[config.mk]
export PLATFORM = ihp-sg13g2
export DESIGN_NAME = fetch_unit
export DESIGN_NICKNAME = d
export VERILOG_FILES = /design/src/rtl/fetch_unit.sv
export SDC_FILE = /design/constraint.sdc
export NUM_CORES = 1
export LEC_CHECK = 0
export ABC_CLOCK_PERIOD_IN_PS = 1650
export BUFFER_PORTS_ARGS = -buffer_cell sg13g2_buf_2
export CORE_UTILIZATION = 42
export CTS_BUF_LIST = sg13g2_buf_2
export CTS_CLUSTER_DIAMETER = 150
export DETAILED_ROUTE_END_ITERATION = 8
export PLACE_DENSITY_LB_ADDON = 0.1
export SYNTH_ARGS = -nofsm -noshare
export SYNTH_HDL_FRONTEND = slang
export SYNTH_SLANG_ARGS = --single-unit
export TNS_END_PERCENT = 1
[constraint.sdc]
create_clock -name clk -period 1.65 [get_ports clk]
set_clock_uncertainty 0.15 [all_clocks]
set_input_delay 0.2475 -clock clk [delete_from_list [all_inputs] [get_ports clk]]
set_output_delay 0.2475 -clock clk [all_outputs]
set_load 0.02 [all_outputs]
[src/rtl/fetch_unit.sv]
// Instruction fetch stage: drives the code-memory address from PC, registers the returned
// word into ir, and stops on the halt word until reset.
module fetch_unit #(
  parameter logic [7:0]  RESET_PC  = 8'h00,
  parameter logic [15:0] HALT_WORD = 16'h0000
) (
  input  logic        clk,
  input  logic        reset,
  output logic [7:0]  mem_addr,
  input  logic [15:0] mem_data,
  input  logic        stall,
  input  logic        jump,
  input  logic [7:0]  jump_addr,
  output logic [15:0] ir,
  output logic [7:0]  ir_pc,
  output logic        ir_valid,
  output logic        halted,
  output logic [15:0] instr_count
);

  localparam logic [0:0] StRun  = 1'b0;
  localparam logic [0:0] StHalt = 1'b1;

  logic [0:0]  state_q, state_d;
  logic [7:0]  pc_q, pc_d;
  logic [15:0] ir_q, ir_d;
  logic [7:0]  ir_pc_q, ir_pc_d;
  logic        valid_q, valid_d;
  logic [15:0] count_q, count_d;

  always_comb begin
    state_d = state_q;
    pc_d    = pc_q;
    ir_d    = ir_q;
    ir_pc_d = ir_pc_q;
    valid_d = valid_q;
    count_d = count_q;
    if (state_q == StRun) begin
      // Jump outranks both stall and a halt word on the bus.
      if (jump) begin
        pc_d    = jump_addr;
        valid_d = 1'b0;
      end else if (!stall) begin
        if (mem_data == HALT_WORD) begin
          state_d = StHalt;
          valid_d = 1'b0;
        end else begin
          ir_d    = mem_data;
          ir_pc_d = pc_q;
          valid_d = 1'b1;
          pc_d    = pc_q + 8'd1;
          count_d = (count_q == 16'hFFFF) ? count_q : count_q + 16'd1;
        end
      end
    end
  end

  always_ff @(posedge clk or posedge reset) begin
    if (reset) begin
      state_q <= StRun;
      pc_q    <= RESET_PC;
      ir_q    <= 16'h0000;
      ir_pc_q <= 8'h00;
      valid_q <= 1'b0;
      count_q <= 16'h0000;
    end else begin
      state_q <= state_d;
      pc_q    <= pc_d;
      ir_q    <= ir_d;
      ir_pc_q <= ir_pc_d;
      valid_q <= valid_d;
      count_q <= count_d;
    end
  end

  assign mem_addr    = pc_q;
  assign ir          = ir_q;
  assign ir_pc       = ir_pc_q;
  assign ir_valid    = valid_q;
  assign halted      = (state_q == StHalt);
  assign instr_count = count_q;

endmodule

==> results of run 1 <==
-- sequential cells by signal, indices dropped and copies added, names as in the netlist --
name	cells
instr_count	16
ir_valid	1
ir	16
halted	1
mem_addr	8
ir_pc	8
-- kinds of logic after synthesis --
family | Yosys count
simple gates | 72
flops | 50
mux | 29
compound gates | 21
buf+inv | 14
xor+xnor | 10
-- power by group --
group          total (uW)  internal [uW]  switching (uW)
clock network         369            119             249
logic                 493            231             261
registers            1920           1840            82.8
total                2780           2190             593
-- what timing repair did --
item | CTS | global route
endpoints found under the hold margin | 0 | 3
hold buffers | 0 | 3
resized for setup | 0 | 0
-- per-stage QoR --
| step | hold slack (ns) | cell area (sq um) |
|---|---|---|
| after floorplan | 0.179 | 4140 |
| after global placement | 0.132 | 4960 |
| after detailed placement | 0.134 | 4960 |
| after CTS | 0.00583 | 5080 |
| after global routing | 0.000202 | 5130 |
| final | 0.0225 | 5130 |
-- area by class of cell --
cell class	count	area, sq um
Clock inverter	6	32.7
Sequential cell	50	2450
Fill cell	511	4220
Inverter	7	38.1
Clock buffer	9	81.6
Timing Repair Buffer	102	938
Multi-Input combinational cell	132	1590
-- tightest hold or removal path, stage by stage --
cell	delay (ns)
buf_2	0.05
a22oi_1	0.05
nand3_1	0.04
-- cells in the final DEF, fill, tap and decap left out --
cell type and count:
buf_1 16, a221oi_1 3, nand3_1 9, nor3_1 2, nand2_1 16, nor2b_1 1, nand3b_1 4, a22oi_1 5
buf_8 1, nand2b_1 6, inv_1 13, xnor2_1 9, a21oi_1 6, nor4_1 4, and4_1 3, nand4_1 7
a21o_1 4, or2_1 1, nor4_2 1, buf_2 90, dfrbpq_1 50, nor2_1 10, and2_1 4, mux2_1 29
and3_1 3, buf_4 1, xor2_1 1, and3_2 1, dlygate4sd3_1 3, o21ai_1 3
-- per-layer routing --
metal	wire (um)	track usage (%)
Metal5	0	0
Metal4	50	0
Metal3	3990	10.8
Metal2	4040	14.9
-- final timing paths --
check | startpoint | to
max reg2reg | instr_count[2]$_DFFE_PP0P_ | instr_count[8]$_DFFE_PP0P_
min reg2reg | instr_count[2]$_DFFE_PP0P_ | instr_count[2]$_DFFE_PP0P_
max | instr_count[2]$_DFFE_PP0P_ | instr_count[8]$_DFFE_PP0P_
max in group asynchronous | reset | ir[13]$_DFFE_PP0P_
min in group asynchronous | reset | mem_addr[0]$_DFFE_PP0P_
min | jump_addr[4] | mem_addr[4]$_DFFE_PP0P_
==> impl_metrics.csv, run 1 <==
group,metric,value,unit
critical_path,worstPathCellList,"and3_2 -> nand4_1 -> nor4_2 -> buf_1 -> nand2_1 -> xnor2_1",
yosys,synth_nets,224,
yosys,synth_seq_area_share,59.2,%
critical_path,critical_path.max_stage_delay,0.32,ns
clock_network,cts_root_buffer,"buf_2",
yosys,netlist_area,0.00414,sq mm
critical_path,cp-start-kind,"register",
global_route,antenna_found_initial,0,
yosys,synth_top_flop_cell,"dfrbpq_1",
yosys,yosys.area.top_type,"dfrbpq_1",
final_layout,final_util,54.9,%
critical_path,crit_buf_inv,1,
critical_path,crit_slowest_cell,"nor4_2",
placed_design,dp_cells,288,
floorplan,die_y,134,um
timing,setup-violations-final,0,
floorplan,core,0.00934,sq mm
critical_path,path_class,"reg2reg",
yosys,ys_types,28,
job,maxCapViolations,0,
status,outcome,"completed",
timing,drv_fanout,0,
min_path,hold_path.class,"in2reg",
global_route,overflow,0,
clock_network,clk_path_buf_depth,2,
timing,period_share,89.2,%
yosys,synth.area.mux_share,12.7,%
floorplan,dieArea,0.0180,sq mm
clock_network,postCtsSetupBuffers,0,
yosys,synth_comb_area_leader,"simple AND/OR/NAND/NOR gates",
final_layout,finalNetCount,330,
timing,finalWorstSetupSlack,0.178,ns
final_layout,diodes,0,
critical_path,path_delay_family,"simple AND/OR/NAND/NOR gates",
power_and_ir_drop,irDropWorstVdd,3560,uV
global_route,grt_pass1_vias,1927,
yosys,synth_seq_cells,50,
yosys,yosys-top-cells-area,"dfrbpq_1 59%, mux2_1 13%, xnor2_1 3.2%, nand2_1 2.8%, nand3_1 2.0%",
yosys,synthXorXnorAreaFrac,3.51,%
floorplan,dieWidth,134,um
drt,drc,0,
critical_path,cp.arrival,1.47,ns
yosys,synth_cells,196,
clock_network,clk_pin_slew,0.08,ns
placed_design,hpwl,6420,um
yosys,syn_area_per_cell,21.1,sq um
placed_design,dp_slack,0.0956,ns
final_layout,syn_to_final_growth,23.8,%
yosys,yosysMostFrequentCell,"dfrbpq_1",
floorplan,rows,25,
drt,viasPerCell,5.75,
critical_path,cp_max_fo,6,
clock_network,cts.htree.levels,3,
global_route,grt_first_pass_wirelength,12500,um
timing,tightest_slew,0.314,ns
critical_path,cp.required,1.65,ns
final_layout,fin_cells,306,
timing,maxSlewViolCount,0,
placed_design,gp_congestion,0.491,
drt,vias,1758,
drt,drt_wl_total,8080,um
timing,hold_violations,0,
floorplan,tap_cells,0,
timing,rsz0062_at_grt,"no",
yosys,synth-compound-area-share,5.56,%
placed_design,port_buffers,77,
power_and_ir_drop,p_total,2780,uW
drt,drtIter0Drc,130,
clock_network,numCtsBuffers,9,
power_and_ir_drop,power_density,543,mW/mm^2
min_path,holdPathStages,3,
critical_path,r2r_setup_slack,0.18,ns
floorplan,num_io_pins,78,
yosys,synthTopCellsByCount,"50 x dfrbpq_1, 29 x mux2_1, 16 x nand2_1",
timing,slew_headroom,87.5,%
global_route,grt.total_usage,6.30,%
timing,max_freq,0.679,GHz
drt,ant_nets,0,
clock_network,cts_tree,"done",
clock_network,cts_num_sinks,50,
drt,dr.pass1.iters,4,
critical_path,worst-path-stages,6,
timing,tns,0,ns
floorplan,initial_core_util,44.3,%
global_route,grt_max_degree,9,
power_and_ir_drop,p_leak,0.292,uW
clock_network,insertion_delay,0.27,ns
yosys,synth_top_cell_area_share,59.2,%
critical_path,rr_worst_depth,6,
timing,period_needed,1.47,ns
final_layout,drive_gt1_share,30.7,%
critical_path,endpoint_kind,"register",
yosys,synth_simple_gate_area_share,16.5,%
drt,wire_per_inst,26.4,um
yosys,synth_warnings,1,
Power figures use the tool's default switching activity.
==> run 2: changes to the inputs <==
--- a/config.mk
+++ b/config.mk
@@ -5,12 +5,14 @@
 export SDC_FILE = /design/constraint.sdc
 export NUM_CORES = 1
 export LEC_CHECK = 0
+export ABC_AREA = 1
 export ABC_CLOCK_PERIOD_IN_PS = 1650
 export BUFFER_PORTS_ARGS = -buffer_cell sg13g2_buf_2
 export CORE_UTILIZATION = 42
-export CTS_BUF_LIST = sg13g2_buf_2
+export CTS_BUF_LIST = sg13g2_buf_8
 export CTS_CLUSTER_DIAMETER = 150
 export DETAILED_ROUTE_END_ITERATION = 8
+export MAX_ROUTING_LAYER = Metal4
 export PLACE_DENSITY_LB_ADDON = 0.1
 export SYNTH_ARGS = -nofsm -noshare
 export SYNTH_HDL_FRONTEND = slang
==> impl_metrics.csv, run 2 <==
group,metric,value,unit
clock_network,cts.htree.levels,3,
floorplan,rows,26,
placed_design,hpwl,7040,um
status,outcome,"complete, but fails checks",
yosys,synth_cells,242,
clock_network,numCtsBuffers,9,
timing,tightest_slew,0.256,ns
critical_path,crit_buf_inv,4,
drt,drc,0,
clock_network,clk_pin_slew,0.03,ns
floorplan,core,0.00991,sq mm
placed_design,port_buffers,77,
yosys,synthTopCellsByCount,"50 x dfrbpq_1, 32 x nand3_1, 31 x nand2_1",
job,maxCapViolations,0,
drt,drt_wl_total,8840,um
final_layout,layout_commonest_cell,"buf_2",
final_layout,drive_gt1_share,28.7,%
drt,drtIter0Drc,95,
yosys,synth_nets,270,
floorplan,die_y,136,um
global_route,antenna_found_initial,0,
status,violations,"setup timing",
final_layout,stdcell_area,0.00565,sq mm
clock_network,cts_tree,"done",
global_route,overflow,0,
floorplan,tap_cells,0,
floorplan,initial_core_util,43.4,%
final_layout,diodes,0,
timing,rsz0062_at_grt,"yes",
critical_path,worstPathCellList,"nand2_2 -> nor3_2 -> nand4_1 -> nor3_2 -> nand4_1 -> buf_2 -> nor3_2 -> buf_1 -> buf_1 -> buf_1 -> nor2_1 -> nand3_1 -> nand2_1",
clock_network,cts_num_sinks,50,
floorplan,num_io_pins,78,
yosys,yosys-top-cells-area,"dfrbpq_1 57%, mux2_1 6.8%, nand3_1 6.8%, nand2_1 5.2%, o21ai_1 4.0%",
global_route,grt.total_usage,9.52,%
timing,finalWorstSetupSlack,-0.0138,ns
drt,vias,2047,
clock_network,clk_path_buf_depth,2,
final_layout,fin_cells,380,
global_route,grt_first_pass_wirelength,13700,um
critical_path,cp_max_fo,3,
yosys,synth_warnings,1,
floorplan,dieWidth,136,um
timing,setup-violations-final,1,
global_route,grt_max_degree,9,
timing,tns,-0.0138,ns
timing,hold_violations,0,
clock_network,cts_root_buffer,"buf_8",
final_layout,final_util,57.0,%
power_and_ir_drop,irDropWorstVdd,4420,uV
timing,period_share,101,%
yosys,synth_top_cell_area_share,57.0,%
yosys,syn_area_per_cell,17.8,sq um
yosys,ys_types,23,
timing,drv_fanout,0,
clock_network,cts_hold_buffers,0,
critical_path,path_class,"reg2reg",
final_layout,finalNetCount,404,
critical_path,path_delay_family,"simple AND/OR/NAND/NOR gates",
drt,wire_per_inst,23.3,um
floorplan,dieArea,0.0185,sq mm
drt,dr.pass1.iters,4,
timing,max_freq,0.601,GHz
placed_design,dp_cells,355,
critical_path,cp-start-kind,"register",
yosys,yosys.area.top_type,"dfrbpq_1",
placed_design,placed_area,0.00532,sq mm
placed_design,gp_congestion,0.618,
critical_path,cp.arrival,1.57,ns
yosys,yosysMostFrequentCell,"dfrbpq_1",
critical_path,cp.required,1.56,ns
critical_path,critical_path.max_stage_delay,0.19,ns
global_route,grt_pass1_vias,2185,
power_and_ir_drop,power_density,449,mW/mm^2
yosys,netlist_area,0.00430,sq mm
yosys,synth_seq_area_share,57.0,%
timing,period_needed,1.66,ns
drt,ant_nets,0,
final_layout,syn_to_final_growth,31.5,%
clock_network,insertion_delay,0.18,ns
final_layout,final_cell_mix,"83 x buf_2, 48 x dfrbpq_1, 42 x buf_1, 32 x nand3_1, 31 x nand2_1",
critical_path,endpoint_kind,"register",
timing,maxSlewViolCount,0,
power_and_ir_drop,p_leak,0.295,uW
power_and_ir_drop,p_total,2530,uW
timing,slew_headroom,89.8,%
yosys,synth_seq_cells,50,
min_path,hold_path.class,"in2reg",
critical_path,crit_slowest_cell,"dfrbpq_2",
drt,viasPerCell,5.39,
yosys,synth_top_flop_cell,"dfrbpq_1",
-- run 2: cell count changes after synthesis, moves of 8 or more --
cell / change
inv_1: +17
a21oi_1: +8
nand3_1: +23
mux2_1: -13
o21ai_1: +16
nand2_1: +15
-- run 2: cell type report --
type                       instances  area (sq um)
sequential                        50          2450
clock inverter                     6          32.7
multi-input combinational        158          1610
timing repair buffer             132          1200
clock buffer                       9           212
inverter                          25           145
fill                             575          4260
-- run 2: timing repair --
item	in CTS	in global routing
setup buffers	5	5
pin swaps	7	13
endpoints found under the setup margin	6	16
gates cloned	0	0
gates resized for setup	2	3
-- run 2: logic make-up (layout without fill, tap and decap cells) --
kind of cell | count (synthesis) | count (layout) | synth area share, %
xor+xnor | 9 | 9 | 3.04
simple gates | 95 | 95 | 19.4
compound gates | 38 | 38 | 8.27
buf+inv | 34 | 172 | 5.53
flops | 50 | 50 | 57.0
mux | 16 | 16 | 6.76
-- run 2: power by group --
part	switching [uW]	internal, uW
combinational	81.0	60.8
clock	303	412
sequential	13.5	1660
total	397	2140
-- run 2: path summary, 6_finish.rpt --
| path | startpoint | end | slack (ns) | depth (start not counted) |
|---|---|---|---|---|
| setup / recovery | instr_count[1]$_DFFE_PP0P_ | instr_count[13]$_DFFE_PP0P_ | -0.01 | 13 |
| hold / removal | stall | halted$_DFF_PP0_ | 0.08 | 2 |
| setup reg to reg | instr_count[1]$_DFFE_PP0P_ | instr_count[13]$_DFFE_PP0P_ | -0.01 | 13 |
| hold reg to reg | ir_pc[0]$_DFFE_PP0P_ | ir_pc[0]$_DFFE_PP0P_ | 0.14 | 2 |
| max in group asynchronous | reset | ir[8]$_DFFE_PP0P_ | 0.75 | 4 |
| min in group asynchronous | reset | instr_count[12]$_DFFE_PP0P_ | 0.26 | 2 |
-- run 2: routing by layer --
layer / part of all wire [%] / GRT usage, % / wire length, um
Metal5: 0 / - / 0
Metal4: 1.0 / 0 / 88
Metal3: 42 / 10.6 / 3750
Metal2: 57 / 17.7 / 5000
-- run 2: stage by stage --
step,worst slack [ns],hold WS (ns)
global route,-0.154,0.0701
global placement,-0.0184,0.128
floorplan,-0.156,0.177
detailed placement,-0.0447,0.133
finish,-0.0138,0.0785
CTS,-0.0000994,0.0692
==> run 3: changes to the inputs <==
--- a/config.mk
+++ b/config.mk
@@ -6,8 +6,9 @@
 export NUM_CORES = 1
 export LEC_CHECK = 0
 export ABC_AREA = 1
-export ABC_CLOCK_PERIOD_IN_PS = 1650
+export ABC_CLOCK_PERIOD_IN_PS = 1700
 export BUFFER_PORTS_ARGS = -buffer_cell sg13g2_buf_2
+export CAP_MARGIN = 20
 export CORE_UTILIZATION = 42
 export CTS_BUF_LIST = sg13g2_buf_8
 export CTS_CLUSTER_DIAMETER = 150
==> constraint.sdc (replaced) <==
create_clock -name clk -period 1.7 [get_ports clk]
set_clock_uncertainty 0.15 [all_clocks]
set_input_delay 0.255 -clock clk [delete_from_list [all_inputs] [get_ports clk]]
set_output_delay 0.255 -clock clk [all_outputs]
set_load 0.02 [all_outputs]
==> impl_metrics.csv, run 3 (synthesis results as in run 2) <==
group,metric,value,unit
global_route,grt.total_usage,9.30,%
global_route,grt_util_metal4,0,%
placed_design,dp_cells,353,
final_layout,layout_commonest_cell,"buf_2",
floorplan,rows,26,
clock_network,cts_hold_buffers,0,
timing,hold_violations,0,
timing,period_share,96.2,%
clock_network,cts_tree,"done",
clock_network,cts_root_buffer,"buf_8",
critical_path,cp.arrival,1.54,ns
drt,ant_nets,0,
global_route,antenna_found_initial,0,
floorplan,dieWidth,136,um
critical_path,endpoint_kind,"register",
global_route,overflow,0,
drt,dr.pass1.iters,4,
timing,tightest_slew,0.224,ns
placed_design,gp_congestion,0.617,
floorplan,tap_cells,0,
critical_path,worstPathCellList,"nand2_2 -> nor3_2 -> nand4_1 -> nor3_2 -> nand3_1 -> nor2b_1 -> nand4_1 -> nand2_2 -> buf_8 -> nand3_1 -> nand2_1",
timing,drv_fanout,0,
placed_design,port_buffers,77,
final_layout,drive_gt1_share,29.1,%
floorplan,num_io_pins,78,
drt,viasPerCell,5.53,
floorplan,core,0.00991,sq mm
clock_network,cts.htree.levels,3,
global_route,use_metal2,17.4,%
critical_path,crit_slowest_cell,"dfrbpq_2",
job,maxCapViolations,0,
timing,max_freq,0.611,GHz
final_layout,syn_to_final_growth,30.3,%
power_and_ir_drop,p_leak,0.302,uW
min_path,hold_start,"stall",
timing,maxSlewViolCount,0,
timing,rsz0062_at_grt,"yes",
global_route,grt_first_pass_wirelength,13600,um
global_route,grt_max_degree,9,
placed_design,hpwl,6980,um
floorplan,initial_core_util,43.4,%
critical_path,cp.required,1.61,ns
critical_path,critical_path.max_stage_delay,0.19,ns
clock_network,clk_pin_slew,0.03,ns
floorplan,die_y,136,um
critical_path,path_delay_family,"simple AND/OR/NAND/NOR gates",
critical_path,r2r_setup_slack,0.06,ns
critical_path,cp_max_fo,8,
drt,drtIter0Drc,137,
clock_network,numCtsBuffers,9,
critical_path,r2r-start,"instr_count[0]$_DFFE_PP0P_",
drt,drc,0,
global_route,top_usage_layer,"Metal2",
clock_network,clk_path_buf_depth,2,
critical_path,path_class,"reg2reg",
power_and_ir_drop,irDropWorstVdd,7400,uV
critical_path,cp-start-kind,"register",
final_layout,final_util,56.5,%
final_layout,diodes,0,
floorplan,dieArea,0.0185,sq mm
final_layout,multiInputGateArea,0.00161,sq mm
final_layout,finalNetCount,398,
timing,setup-violations-final,0,
power_and_ir_drop,power_density,440,mW/mm^2
drt,drt_wl_total,8860,um
clock_network,cts_num_sinks,50,
final_layout,fin_cells,374,
critical_path,crit_path_start,"instr_count[0]$_DFFE_PP0P_",
status,outcome,"completed",
global_route,grt_pass1_vias,2132,
timing,period_needed,1.64,ns
final_layout,final_cell_mix,"82 x buf_2, 47 x dfrbpq_1, 37 x buf_1, 32 x nand3_1, 31 x nand2_1",
final_layout,fillers,552,
min_path,hold_path.class,"in2reg",
final_layout,seq_area,0.00245,sq mm
drt,wire_per_inst,23.7,um
timing,slew_headroom,91.1,%
global_route,use_metal3,10.3,%
clock_network,insertion_delay,0.17,ns
critical_path,crit_buf_inv,1,
drt,vias,2068,
run 3: cell types whose count changed in the layout (fill, tap and decap cells not counted), sizes merged:
| cell | before | now |
|---|---|---|
| buf | 141 | 135 |
run 3: layout make-up:
class	count	share of cell area, %
Sequential cell	50	43.8
Inverter	25	2.66
Timing Repair Buffer	126	20.4
Clock inverter	6	0.583
Multi-Input combinational cell	158	28.7
Clock buffer	9	3.79
run 3: per-stage QoR:
stage                     setup TNS, ns  hold WS (ns)  worst slack [ns]  power, uW  area [sq um]
after floorplan                   -1.13         0.177            -0.106       1710          4300
after global placement                0         0.127            0.0315       1780          5300
after detailed placement              0         0.132            0.0206       1780          5300
after CTS                             0        0.0827            0.0494       2490          5550
after global routing             -0.240        0.0839           -0.0480       2540          5600
final                                 0        0.0939            0.0646       2460          5600
run 3: what timing repair did:
| item | in CTS | in global routing |
|---|---|---|
| setup endpoints to repair | 0 | 15 |
| hold endpoints to repair | 0 | 0 |
| setup buffers | 0 | 6 |
| resized for setup | 0 | 4 |
run 3: metal layers:
| layer | wire [um] | up-vias |
|---|---|---|
| Metal1 | - | 1121 |
| Metal2 | 4920 | 917 |
| Metal4 | 111 | 0 |
| Metal5 | 0 | - |
| Metal3 | 3820 | 30 |
run 3: worst paths after layout:
check | end | cells after the start
hold / removal | halted$_DFF_PP0_ | 2
setup / recovery | instr_count[0]$_DFFE_PP0P_ | 11
max in group asynchronous | instr_count[1]$_DFFE_PP0P_ | 4
hold reg to reg | ir_pc[3]$_DFFE_PP0P_ | 2
min in group asynchronous | ir_pc[0]$_DFFE_PP0P_ | 2
setup reg to reg | instr_count[0]$_DFFE_PP0P_ | 11
run 3: where the power goes:
group / internal (uW) / switching (uW) / total [uW]
clock: 400 / 296 / 696
sequential: 1610 / 13.1 / 1630
combinational: 59.3 / 80.0 / 139
total: 2070 / 389 / 2460
